`config.mk`:
```
export PLATFORM = ihp-sg13g2
export DESIGN_NAME = mssb_tx_arbiter
export DESIGN_NICKNAME = d
export VERILOG_FILES = /design/src/rtl/mssb_pkg.sv /design/src/rtl/mssb_tx_arbiter_rr_pick.sv /design/src/rtl/mssb_tx_arbiter.sv
export SDC_FILE = /design/constraint.sdc
export NUM_CORES = 1
export LEC_CHECK = 0
export BUFFER_PORTS_ARGS = -buffer_cell sg13g2_buf_2
export CELL_PAD_IN_SITES_DETAIL_PLACEMENT = 0
export CELL_PAD_IN_SITES_GLOBAL_PLACEMENT = 1
export CORE_AREA = 20 20 163 138
export DETAILED_ROUTE_END_ITERATION = 6
export DIE_AREA = 0 0 183 158
export PLACE_DENSITY_LB_ADDON = 0.1
export SLEW_MARGIN = 20
export SYNTH_ARGS = -nofsm -noshare
export SYNTH_HDL_FRONTEND = slang
export SYNTH_SLANG_ARGS = --single-unit
```
`constraint.sdc`:
```
create_clock -name OPB_CLK -period 1.8 [get_ports OPB_CLK]
set_input_delay 0.27 -clock OPB_CLK [delete_from_list [all_inputs] [get_ports OPB_CLK]]
set_output_delay 0.27 -clock OPB_CLK [all_outputs]
set_load 0.02 [all_outputs]
```
`src/rtl/mssb_pkg.sv`:
```
// Shared types for the MSSB transmit arbiter.
// State encoding and header byte layout.
package mssb_pkg;

    typedef enum logic [1:0] {
        ST_IDLE,
        ST_HDR,
        ST_DATA,
        ST_GAP
    } state_t;

    localparam logic [3:0] HDR_MARK_DEF = 4'hA;

    function automatic logic [7:0] hdr_byte(
        input logic [3:0] mark,
        input logic [2:0] id
    );
        return {mark, 1'b0, id};
    endfunction

endpackage

```
`src/rtl/mssb_tx_arbiter_rr_pick.sv`:
```
// Round-robin search: first set request at or above ptr, with wrap.
module rr_pick #(
    parameter int NUM_REQ = 4
) (
    input  logic [NUM_REQ-1:0] req,
    input  logic [2:0]         ptr,
    output logic               hit,
    output logic [2:0]         idx
);

    logic [NUM_REQ-1:0] rot;
    logic [3:0]         sum;

    assign rot = NUM_REQ'({req, req} >> ptr);

    // Walk downward so the lowest rotated position wins.
    always_comb begin
        hit = 1'b0;
        idx = '0;
        sum = '0;
        for (int k = NUM_REQ - 1; k >= 0; k--) begin
            if (rot[k]) begin
                hit = 1'b1;
                sum = {1'b0, ptr} + 4'(k);
                if (sum >= 4'(NUM_REQ))
                    idx = 3'(sum - 4'(NUM_REQ));
                else
                    idx = sum[2:0];
            end
        end
    end

endmodule

```
`src/rtl/mssb_tx_arbiter.sv`:
```
// Packet arbiter sharing one cmn_uart byte stream between sources.
module mssb_tx_arbiter
    import mssb_pkg::*;
#(
    parameter int         NUM_REQ       = 4,
    parameter int         MAX_PKT_BYTES = 256,
    parameter int         TIMEOUT_CYC   = 100000,
    parameter int         GAP_CYC       = 16,
    parameter logic [3:0] HDR_MARK      = HDR_MARK_DEF
) (
    input  logic                 OPB_CLK,
    input  logic                 OPB_RST,
    input  logic [NUM_REQ-1:0]   REQ_VALID,
    input  logic [NUM_REQ*8-1:0] REQ_DATA,
    input  logic [NUM_REQ-1:0]   REQ_LAST,
    output logic [NUM_REQ-1:0]   REQ_READY,
    output logic [7:0]           UART_DATA,
    output logic                 UART_STB,
    input  logic                 UART_ACK,
    output logic                 BUSY,
    output logic [2:0]           GRANT_ID,
    output logic                 PKT_DONE,
    output logic                 ERR_TIMEOUT,
    output logic                 ERR_OVERLEN,
    input  logic                 ERR_CLR
);

    state_t             state, state_nxt;
    logic [2:0]         rr_ptr;
    logic [15:0]        byte_cnt;
    logic [19:0]        stall_cnt;
    logic [7:0]         gap_cnt;
    logic               last_r;
    logic               pick_hit;
    logic [2:0]         pick_idx;
    logic [NUM_REQ-1:0] gnt_oh;
    logic               vld_g;
    logic               last_g;
    logic [7:0]         data_g;
    logic               abort;
    logic               rdy_g;
    logic               accept;
    logic               ack_byte;
    logic               at_max;
    logic               pkt_end;
    logic               tmo;
    logic               ovl_set;
    logic               gap_done;
    logic [3:0]         ptr_inc;

    rr_pick #(.NUM_REQ(NUM_REQ)) u_pick (
        .req (REQ_VALID),
        .ptr (rr_ptr),
        .hit (pick_hit),
        .idx (pick_idx)
    );

    always_comb begin
        gnt_oh = '0;
        vld_g  = 1'b0;
        last_g = 1'b0;
        data_g = '0;
        for (int i = 0; i < NUM_REQ; i++) begin
            if (GRANT_ID == 3'(i)) begin
                gnt_oh[i] = 1'b1;
                vld_g     = REQ_VALID[i];
                last_g    = REQ_LAST[i];
                data_g    = REQ_DATA[8*i +: 8];
            end
        end
    end

    assign abort    = stall_cnt == 20'(TIMEOUT_CYC);
    assign rdy_g    = (state == ST_DATA) & ~UART_STB & ~abort;
    assign accept   = rdy_g & vld_g;
    assign ack_byte = (state == ST_DATA) & UART_STB & UART_ACK;
    assign at_max   = byte_cnt == 16'(MAX_PKT_BYTES);
    assign pkt_end  = ack_byte & (last_r | at_max);
    assign ovl_set  = ack_byte & ~last_r & at_max;
    assign tmo      = (state == ST_DATA) & ~UART_STB & abort;
    assign gap_done = int'(gap_cnt) + 1 >= GAP_CYC;
    assign ptr_inc  = {1'b0, GRANT_ID} + 4'd1;

    assign REQ_READY = rdy_g ? gnt_oh : '0;
    assign BUSY      = state != ST_IDLE;

    always_ff @(posedge OPB_CLK or posedge OPB_RST) begin
        if (OPB_RST)
            state <= ST_IDLE;
        else
            state <= state_nxt;
    end

    always_comb begin
        state_nxt = state;
        unique case (state)
            ST_IDLE: if (pick_hit) state_nxt = ST_HDR;
            ST_HDR:  if (UART_STB && UART_ACK) state_nxt = ST_DATA;
            ST_DATA: if (tmo || pkt_end) state_nxt = ST_GAP;
            ST_GAP:  if (gap_done) state_nxt = ST_IDLE;
            default: state_nxt = ST_IDLE;
        endcase
    end

    always_ff @(posedge OPB_CLK or posedge OPB_RST) begin
        if (OPB_RST) begin
            rr_ptr    <= '0;
            GRANT_ID  <= '0;
            UART_DATA <= '0;
            UART_STB  <= 1'b0;
            PKT_DONE  <= 1'b0;
            byte_cnt  <= '0;
            stall_cnt <= '0;
            gap_cnt   <= '0;
            last_r    <= 1'b0;
        end else begin
            PKT_DONE <= 1'b0;
            if (state == ST_IDLE && pick_hit) begin
                GRANT_ID  <= pick_idx;
                byte_cnt  <= '0;
                stall_cnt <= '0;
                last_r    <= 1'b0;
            end
            if (state == ST_HDR) begin
                if (!UART_STB) begin
                    UART_DATA <= hdr_byte(HDR_MARK, GRANT_ID);
                    UART_STB  <= 1'b1;
                end else if (UART_ACK) begin
                    UART_STB <= 1'b0;
                end
            end
            if (accept) begin
                UART_DATA <= data_g;
                last_r    <= last_g;
                UART_STB  <= 1'b1;
                byte_cnt  <= byte_cnt + 16'd1;
                stall_cnt <= '0;
            end else if (ack_byte) begin
                UART_STB <= 1'b0;
            end else if (state == ST_DATA && !UART_STB && !abort) begin
                stall_cnt <= stall_cnt + 20'd1;
            end
            // Packet end: pulse done and move the pointer past the winner.
            if (tmo || pkt_end) begin
                PKT_DONE <= 1'b1;
                gap_cnt  <= '0;
                rr_ptr   <= (ptr_inc == 4'(NUM_REQ)) ? 3'd0 : ptr_inc[2:0];
            end else if (state == ST_GAP) begin
                gap_cnt <= gap_cnt + 8'd1;
            end
        end
    end

    always_ff @(posedge OPB_CLK or posedge OPB_RST) begin
        if (OPB_RST) begin
            ERR_TIMEOUT <= 1'b0;
            ERR_OVERLEN <= 1'b0;
        end else begin
            if (tmo)
                ERR_TIMEOUT <= 1'b1;
            else if (ERR_CLR)
                ERR_TIMEOUT <= 1'b0;
            if (ovl_set)
                ERR_OVERLEN <= 1'b1;
            else if (ERR_CLR)
                ERR_OVERLEN <= 1'b0;
        end
    end

endmodule

```
==> out/metrics.cfg, run 1 <==
[critical_path]
crit_required_ns=1.53
critPathBufInv=2
endpoint_kind=primary output
cp-start-kind=register
crit_chain=or2_1 -> nor4_2 -> and3_1 -> buf_1 -> nor4_1 -> buf_2
slowest_delay_ns=0.23
criticalPathCategory=reg -> out
cp_top_family=simple AND/OR/NAND/NOR gates
crit_slowest_cell=dfrbpq_1
critical_path_arrival_ns=1.42
crit_fanout=7

[sta]
setup_viol=0
slew-limit-headroom_pct=84.32
setup-tns-final_ns=0
fmax_mhz=591.3
worstMarginPinSlew_ns=0.3932
post-route-period-util_pct=93.95
final_max_slew_viol_count=0
finalHoldViolCount=0
grt_setup_unrepaired=false
fin_skew_ns=0.009122
finalCriticalPeriod_ns=1.691
drv_fanout=1

[clocking]
max-clock-path-buffers=2
insertion_delay_ns=0.29
clk_pin_slew_ns=0.03
cts_root_buffer=buf_8
cts_max_level=4
numClockSinks=64
tritoncts=built
numCtsBuffers=17
cts_hold_buf=0

[global_route]
grt_pass1_wl_mm=24.13
grt_usage_pct=7.395
top_usage_layer=Metal2
grt_overflow=0
antenna_found_initial=0
grtUsagemetal4_pct=0.09653
grt_pass1_vias=3612
use_metal3_pct=11.37
grt_use_metal2_pct=19.16
grt_max_degree=17

[final_layout]
multiInputGateArea_sq_mm=0.003620
drive_gt1_share_pct=16.91
fillers=934
regArea_sq_mm=0.003135
syn_to_final_growth_pct=17.64
n_antenna_cell=0
nets=584
final_util_pct=53.51

[yosys]
yosys.area.top_type=dfrbpq_1
avgSynthCellArea_sq_um=16.41
yosysUniqueCellTypes=34
syn_inst=448
synth_top_area_share_pct=42.64
synth_comb_area_leader=simple AND/OR/NAND/NOR gates
muxShareOfSynthArea_pct=8.660
synth_most_common_cell=dfrbpq_1
yosys_warnings=1
syn-num-nets=492
synth_seq_cells=64
synth-simple-area-share_pct=29.02
synthesis.area_sq_mm=0.007354
synth-compound-area-share_pct=9.473
ys_seq_area_share_pct=42.64
ys.flop_type=dfrbpq_1
synth_commonest_cells=64 x dfrbpq_1, 34 x nand3_1, 27 x inv_1
netlist_top_cells_area=dfrbpq_1 43%, mux4_1 5.7%, nand3_1 4.2%, a221oi_1 3.6%, and4_1 3.0%
synth_xor_area_share_pct=1.974

[floorplanning]
fp.dieW_microns=183
dieArea_sq_mm=0.02891
rows=30
initial_core_util_pct=45.49
core_area_sq_mm=0.01617
ios=64
taps=0
fp.dieH_microns=158

[pwr]
vdd_ir_drop_max_mv=6.903
power_density_mw_per_mm2=632.8
p_leak_nw=516.3

[route]
wl_per_cell_microns=28.21
drt_wl_total_mm=15.18
drt-initial-drc-count=157
drc=0
viasPerCell=6.599
drtAntennaViolNets=0
dr.pass1.iters=4
via_count=3550

[status]
violations=max-fanout violations
outcome=finished, violations left

[hold_path]
min_path_type=in -> reg

[job]
max_cap_violations=0

[placed_design]
hpwlAfterDp_mm=11.68
port_buffers=62
place_congestion=0.4803

## metal layers
metal / wire length [microns] / share of wire, %
Metal2: 8326 / 55
Metal3: 6476 / 43
Metal4: 374 / 2.5
Metal5: 0 / 0
## what timing repair did
item | CTS | global route
gates resized for setup | 0 | 1
setup endpoints to repair | 0 | 4
setup buffers | 0 | 2
## worst paths after layout
kind / start / endpoint / slack (ns) / depth (start not counted)
max in group asynchronous: OPB_RST / byte_cnt[3]$_DFFE_PP0P_ / 0.96 / 4
max reg2reg: state[0]$_DFFE_PP0P_ / stall_cnt[11]$_DFF_PP0_ / 0.26 / 6
min in group asynchronous: OPB_RST / stall_cnt[15]$_DFF_PP0_ / 0.36 / 2
min: ERR_CLR / ERR_TIMEOUT$_DFFE_PP0P_ / 0.13 / 2
min reg2reg: ERR_OVERLEN$_DFFE_PP0P_ / ERR_OVERLEN$_DFFE_PP0P_ / 0.29 / 2
max: stall_cnt[6]$_DFF_PP0_ / REQ_READY[0] / 0.11 / 6
## stage by stage
stage | setup WS (ns) | total power [W] | hold WS, ns | std cells | area [sq um]
after global placement | 0.3122 | 0.003646 | 0.2803 | 519 | 7880
after detailed placement | 0.2681 | 0.003662 | 0.2858 | 519 | 7880
after global routing | 0.004756 | 0.005705 | 0.1130 | 538 | 8651
after CTS | 0.03746 | 0.005521 | 0.1136 | 536 | 8629
final | 0.1089 | 0.005475 | 0.1310 | 538 | 8651
after floorplan | 0.2012 | 0.003343 | 0.2811 | 448 | 7354
## cell usage in the layout, fill, tap and decap left out, drive strengths merged
cell	instances
buf	134
dfrbpq	64
nand3	34
inv	27
a21oi	25
nand2	23
nor4	21
nor2	20
or2	19
a221oi	18
nand2b	16
and4	15
nand4	15
and2	15
mux2	12
o21ai	12
mux4	11
or3	10
nor2b	10
xor2	9
nor3	7
nand3b	6
and3	5
a21o	4
a22oi	4
xnor2	1
tielo	1
## cells by family (layout without fill, tap and decap cells)
kind of cell	Yosys count	after routing
xor gates and xnor gates	10	10
and+or+nand+nor	216	216
other	1	1
buffers and inverters	71	161
muxes	23	23
AOI/OAI and AO/OA	63	63
DFF	64	64
## flip-flops by register name, summed over array words and instances (netlist names)
signal       count
ERR_TIMEOUT      1
gap_cnt          8
stall_cnt       20
state            2
ERR_OVERLEN      1
UART_STB         1
PKT_DONE         1
rr_ptr           3
UART_DATA        8
GRANT_ID         2
last_r           1
byte_cnt        16
## power by group
part | internal, W | switching, W
Combinational | 0.000595 | 0.000617
Clock | 0.00133 | 0.000519
Sequential | 0.00227 | 0.000149
## final cells by class
cell class / count / share of cell area [%]
tie: 1 / 0.08389
sequential: 64 / 36.24
timing repair buffer: 117 / 11.47
multi-input combinational: 312 / 41.84
clock buffer: 17 / 8.662
inverter: 27 / 1.699
## worst register-to-register path: stages (launching register included)
cell and delay (ns):
dfrbpq_1 0.23, nand2b_1 0.22, nor4_2 0.40, buf_1 0.21, nand4_1 0.17, or2_1 0.14
a21oi_1 0.06
Power figures use the tool's default switching activity.
==> run 2: changes to the inputs <==
Settings changed: CORE_AREA 20 20 163 138 to 20 20 148 151, DIE_AREA 0 0 183 158 to 0 0 168 171.
==> out/metrics.cfg, run 2 (synthesized netlist as in run 1, its figures left out) <==
[final_layout]
layout_commonest_cell=buf_2  ; unchanged
final_cell_mix=66 x buf_2, 64 x dfrbpq_1, 49 x buf_1  ; unchanged
fin_area_sq_mm=0.008285  ; was 0.008651 sq mm
syn_to_final_growth_pct=12.66  ; was 17.64%
regMostFlops=stall_cnt  ; unchanged
fillers=935  ; was 934
top_regs=stall_cnt x20, byte_cnt x16  ; unchanged
n_antenna_cell=0  ; unchanged
largest_register_ffs=20  ; unchanged
drive_gt1_share_pct=16.91  ; unchanged
nets=584  ; unchanged

[global_route]
grt_max_degree=17  ; unchanged
grt_pass1_vias=3570  ; was 3612
grt_usage_pct=7.248  ; was 7.395%
grt_pass1_wl_mm=23.67  ; was 24.13 mm
antenna_found_initial=0  ; unchanged
grt_overflow=0  ; unchanged

[status]
outcome=finished, violations left  ; unchanged
violations=max-fanout violations  ; unchanged

[route]
wl_metal4_microns=227  ; was 374 microns
dr.pass1.iters=4  ; unchanged
viasPerCell=6.606  ; was 6.599
via_count=3554  ; was 3550
wl_per_cell_microns=27.28  ; was 28.21 microns
drt_wl_total_mm=14.68  ; was 15.18 mm
drc=0  ; unchanged
drt-initial-drc-count=212  ; was 157
wl_metal3_mm=5.825  ; was 6.476 mm
wl_metal2_mm=8.624  ; was 8.326 mm
drtAntennaViolNets=0  ; unchanged

[pwr]
p_leak_nw=516.1  ; was 516.3 nW
vdd_ir_drop_max_mv=7.428  ; was 6.903 mV
power_density_mw_per_mm2=567.4  ; was 632.8 mW/mm^2
power_w=0.004701  ; was 0.005475 W

[floorplanning]
core_area_sq_mm=0.01593  ; was 0.01617 sq mm
ios=64  ; unchanged
dieArea_sq_mm=0.02873  ; was 0.02891 sq mm
fp.dieH_microns=171  ; was 158 microns
initial_core_util_pct=46.17  ; was 45.49%
taps=0  ; unchanged
rows=33  ; was 30
fp.dieW_microns=168  ; was 183 microns

[critical_path]
critical_path_arrival_ns=1.36  ; was 1.42 ns
r2r_end=byte_cnt[10]$_DFFE_PP0P_  ; was stall_cnt[11]$_DFF_PP0_
endpoint_kind=primary output  ; unchanged
reg2regPathDepth=7  ; was 6
crit_top_cell=nor4_1
criticalPathCategory=reg -> out  ; unchanged
crit_fanout=7  ; unchanged
crit_chain=nor4_1 -> and4_1 -> and3_1 -> nor4_1 -> buf_2  ; was or2_1 -> nor4_2 -> and3_1 -> buf_1 -> nor4_1 -> buf_2
crit_slowest_cell=and4_1  ; was dfrbpq_1
cp-start-kind=register  ; unchanged
r2r-start=stall_cnt[13]$_DFF_PP0_  ; was state[0]$_DFFE_PP0P_
regToRegSetupSlack_ns=0.28  ; was 0.26 ns
slowest_delay_ns=0.23  ; about the same
crit_required_ns=1.53  ; about the same

[hold_path]
whs_path_depth=2  ; unchanged
worstHoldEndpoint=ERR_OVERLEN$_DFFE_PP0P_  ; was ERR_TIMEOUT$_DFFE_PP0P_
min_path_type=in -> reg  ; unchanged
min_from=ERR_CLR  ; unchanged

[sta]
setup-tns-final_ns=0  ; unchanged
worstMarginPinSlew_ns=0.3529  ; was 0.3932 ns
fin_hold_ws_ns=0.08771  ; was 0.1310 ns
layout_setup_ws_ns=0.1726  ; was 0.1089 ns
slew-limit-headroom_pct=85.93  ; was 84.32%
fmax_mhz=614.5  ; was 591.3 MHz
finalCriticalPeriod_ns=1.627  ; was 1.691 ns
grt_setup_unrepaired=false  ; unchanged
final_max_slew_viol_count=0  ; unchanged
setup_viol=0  ; unchanged
finalHoldViolCount=0  ; unchanged
post-route-period-util_pct=90.41  ; was 93.95%
fin_skew_ns=0.008567  ; was 0.009122 ns
drv_fanout=1  ; unchanged

[placed_design]
hpwlAfterDp_mm=11.54  ; was 11.68 mm
dpl-instance-area_sq_mm=0.007885  ; was 0.007880 sq mm
place_congestion=0.4660  ; was 0.4803
pre_cts_slack_ns=0.2524  ; was 0.2681 ns
port_buffers=62  ; unchanged

[clocking]
numClockSinks=64  ; unchanged
clk_pin_slew_ns=0.03  ; about the same
cts_max_level=4  ; unchanged
cts_root_buffer=buf_4  ; was buf_8
numCtsBuffers=17  ; unchanged
max-clock-path-buffers=2  ; unchanged
cts_hold_buf=0  ; unchanged
insertion_delay_ns=0.34  ; was 0.29 ns
tritoncts=built  ; unchanged

[job]
max_cap_violations=0  ; unchanged

run 2: cell count changes in the layout (fill, tap and decap cells not counted):
cell,before,now
buf_4,1,3
buf_8,2,16
buf_16,16,0
run 2: repair_timing:
action / in CTS / in global routing
gates resized for setup: 0 / 1
endpoints found under the hold margin: 0 / 0
setup endpoints to repair: 0 / 2
setup buffers: 0 / 0
run 2: routing by layer:
metal	track usage [%]	vias up	part of all wire (%)
Metal3	10.36	50	40
Metal4	0	0	1.5
Metal2	19.90	1650	59
Metal1	-	1854	-
Metal5	0	-	0
run 2: cell type report:
cell class | instances | area, sq um | area share, %
sequential | 64 | 3135 | 37.84
multi-input combinational | 312 | 3620 | 43.69
timing repair buffer | 117 | 983.4 | 11.87
clock buffer | 17 | 391.9 | 4.731
inverter | 27 | 147.0 | 1.774
tie | 1 | 7.258 | 0.08760
run 2: critical path, delay by kind of cell (launching register included):
kind                   cells  cell delay, ns
DFF                        1            0.20
and+or+nand+nor            4            0.69
buffers and inverters      1            0.12
run 2: how the worst max path moves through the flow:
| stage | from | slack, ns | to |
|---|---|---|---|
| floorplan | OPB_RST | 0.20 | ERR_OVERLEN$_DFFE_PP0P_ |
| global placement | REQ_VALID[0] | 0.26 | stall_cnt[8]$_DFF_PP0_ |
| detailed placement | stall_cnt[15]$_DFF_PP0_ | 0.25 | gap_cnt[0]$_DFFE_PP0P_ |
| CTS | stall_cnt[15]$_DFF_PP0_ | 0.13 | REQ_READY[0] |
| global route | stall_cnt[13]$_DFF_PP0_ | 0.02 | REQ_READY[2] |
| finish | stall_cnt[13]$_DFF_PP0_ | 0.17 | REQ_READY[0] |
run 2: report_power, final:
group | internal [W] | total (W) | switching, W
sequential | 0.00226 | 0.00240 | 0.000133
clock | 0.000669 | 0.00106 | 0.000393
combinational | 0.000599 | 0.00124 | 0.000642
total | 0.00353 | 0.00470 | 0.00117
run 2: stage by stage:
stage,std cells,util [%]
after floorplan,448,-
after global placement,521,49.51
after detailed placement,521,49.51
after CTS,538,51.97
after global routing,538,52.02
final,538,52.02
==> run 3: changes to the inputs <==
Settings changed: ABC_CLOCK_PERIOD_IN_PS set to 2000, CORE_AREA 20 20 148 151 to 20 20 143 146, DIE_AREA 0 0 168 171 to 0 0 163 166.
Clock period 1.8 ns to 2 ns, I/O delays scaled along.
==> out/metrics.cfg, run 3 (synthesized netlist as in run 1, its figures left out) <==
[clocking]
cts_setup_buffers=0  ; unchanged
tritoncts=built  ; unchanged
ctsResizeCount=0  ; unchanged
cts_hold_buf=0  ; unchanged
cts_max_level=4  ; unchanged
numClockSinks=64  ; unchanged
clk_pin_slew_ns=0.03  ; about the same
insertion_delay_ns=0.33  ; was 0.34 ns
numCtsBuffers=17  ; unchanged
max-clock-path-buffers=2  ; unchanged
cts_root_buffer=buf_4  ; unchanged

[final_layout]
layout_commonest_cell=dfrbpq_1  ; was buf_2
syn_to_final_growth_pct=11.28  ; was 12.66%
regArea_sq_mm=0.003135  ; unchanged
final_cell_mix=64 x dfrbpq_1, 62 x buf_2, 45 x buf_1  ; was 66 x buf_2, 64 x dfrbpq_1, 49 x buf_1
nets=574  ; was 584
fillers=826  ; was 935
drive_gt1_share_pct=15.91  ; was 16.91%
multiInputGateArea_sq_mm=0.003612  ; was 0.003620 sq mm
regMostFlops=stall_cnt  ; unchanged
top_regs=stall_cnt x20, byte_cnt x16  ; unchanged
largest_register_ffs=20  ; unchanged
n_antenna_cell=0  ; unchanged

[route]
via_count=3503  ; was 3554
wl_metal4_microns=426  ; was 227 microns
wl_per_cell_microns=27.92  ; was 27.28 microns
drc=0  ; unchanged
drtAntennaViolNets=0  ; unchanged
drt_wl_total_mm=14.74  ; was 14.68 mm
wl_metal3_mm=5.996  ; was 5.825 mm
dr.pass1.iters=4  ; unchanged
viasPerCell=6.634  ; was 6.606
wl_metal2_mm=8.321  ; was 8.624 mm
drt-initial-drc-count=204  ; was 212

[critical_path]
reg2regPathDepth=7  ; unchanged
cp-start-kind=register  ; unchanged
crit_chain=nand4_1 -> nor3_1 -> nand3_1 -> nand3_1 -> nor2_1 -> buf_2  ; was nor4_1 -> and4_1 -> and3_1 -> nor4_1 -> buf_2
r2r_end=stall_cnt[14]$_DFF_PP0_  ; was byte_cnt[10]$_DFFE_PP0P_
criticalPathCategory=reg -> out  ; unchanged
crit_required_ns=1.70  ; was 1.53 ns
r2r-start=rr_ptr[0]$_DFFE_PP0P_  ; was stall_cnt[13]$_DFF_PP0_
worstSetupStartpoint=stall_cnt[9]$_DFF_PP0_  ; was stall_cnt[13]$_DFF_PP0_
endpoint=REQ_READY[1]  ; was REQ_READY[0]
crit_top_cell=nand3_1  ; was nor4_1
crit_slowest_cell=nand3_1  ; was and4_1
endpoint_kind=primary output  ; unchanged
crit_fanout=6  ; was 7
critical_path_arrival_ns=1.51  ; was 1.36 ns
slowest_delay_ns=0.29  ; was 0.23 ns
regToRegSetupSlack_ns=0.37  ; was 0.28 ns

[sta]
final_max_slew_viol_count=0  ; unchanged
layout_setup_ws_ns=0.1945  ; was 0.1726 ns
finalHoldViolCount=0  ; unchanged
grt_setup_unrepaired=false  ; unchanged
finalCriticalPeriod_ns=1.806
worstMarginPinSlew_ns=0.3782  ; was 0.3529 ns
slew-limit-headroom_pct=84.92  ; was 85.93%
fmax_mhz=553.9
fin_skew_ns=0.004011  ; was 0.008567 ns
drv_fanout=1  ; unchanged
setup_viol=0  ; unchanged
setup-tns-final_ns=0  ; unchanged
fin_hold_ws_ns=0.1215  ; was 0.08771 ns
post-route-period-util_pct=90.28

[pwr]
p_leak_nw=451.5  ; was 516.1 nW
power_w=0.004204  ; was 0.004701 W
power_density_mw_per_mm2=513.8  ; was 567.4 mW/mm^2
vdd_ir_drop_max_mv=6.953  ; was 7.428 mV

[floorplanning]
rows=32  ; was 33
ios=64  ; unchanged
fp.dieH_microns=166  ; was 171 microns
fp.dieW_microns=163  ; was 168 microns
dieArea_sq_mm=0.02706  ; was 0.02873 sq mm
core_area_sq_mm=0.01481  ; was 0.01593 sq mm
initial_core_util_pct=49.67  ; was 46.17%
taps=0  ; unchanged

[placed_design]
place_congestion=0.4681  ; was 0.4660
pre_cts_slack_ns=0.4018  ; was 0.2524 ns
hpwlAfterDp_mm=11.56  ; was 11.54 mm
port_buffers=62  ; unchanged

[global_route]
grt_overflow=0  ; unchanged
grt_pass1_vias=3677  ; was 3570
antenna_found_initial=0  ; unchanged
grt_max_degree=17  ; unchanged
grt_pass1_wl_mm=23.92  ; was 23.67 mm
grt_usage_pct=7.685  ; was 7.248%

[status]
outcome=finished, violations left  ; unchanged
violations=max-fanout violations  ; unchanged

[job]
max_cap_violations=0  ; unchanged

[hold_path]
min_path_type=in -> reg  ; unchanged

-- run 3: cell types whose count changed in the layout (fill, tap and decap cells not counted) --
cell    delta
nor3_2     -1
buf_1      -4
nor3_1     +1
buf_4      -2
buf_2      -4
-- run 3: critical path, delay by kind of cell (launching register included) --
family,cells,cell delay (ns)
buffers and inverters,1,0.10
DFF,1,0.23
and+or+nand+nor,5,0.85
-- run 3: area by class of cell --
type	instances	area share, %
Multi-Input combinational cell	312	44.15
Sequential cell	64	38.31
Tie cell	1	0.08869
Inverter	27	1.796
Timing Repair Buffer	107	10.86
Clock buffer	17	4.789
-- run 3: how the worst min path moves through the flow --
stage	startpoint	to	depth (start not counted)
after floorplan	last_r$_DFFE_PP0P_	last_r$_DFFE_PP0P_	2
after global placement	ERR_OVERLEN$_DFFE_PP0P_	ERR_OVERLEN$_DFFE_PP0P_	2
after detailed placement	ERR_TIMEOUT$_DFFE_PP0P_	ERR_TIMEOUT$_DFFE_PP0P_	2
after CTS	ERR_CLR	ERR_OVERLEN$_DFFE_PP0P_	2
after global routing	ERR_CLR	ERR_TIMEOUT$_DFFE_PP0P_	2
final	ERR_CLR	ERR_TIMEOUT$_DFFE_PP0P_	2
-- run 3: metrics by stage --
stage,std cells,utilization (%),instance area (sq um)
finish,528,55.27,8183
global route,528,55.27,8183
CTS,528,55.27,8183
detailed placement,511,52.62,7791
global placement,511,52.62,7791
floorplan,448,-,7354
-- run 3: where the power goes --
group          switching [W]  internal (W)  total, W
Sequential          0.000141       0.00204   0.00218
Clock               0.000354      0.000601  0.000956
Combinational       0.000549      0.000520   0.00107
-- run 3: metal layers --
metal	global-route usage (%)	vias to the layer above	share of wire, %
Metal5	0	-	0
Metal4	0.06585	0	2.9
Metal3	11.61	81	41
Metal2	19.95	1586	56
Metal1	-	1836	-
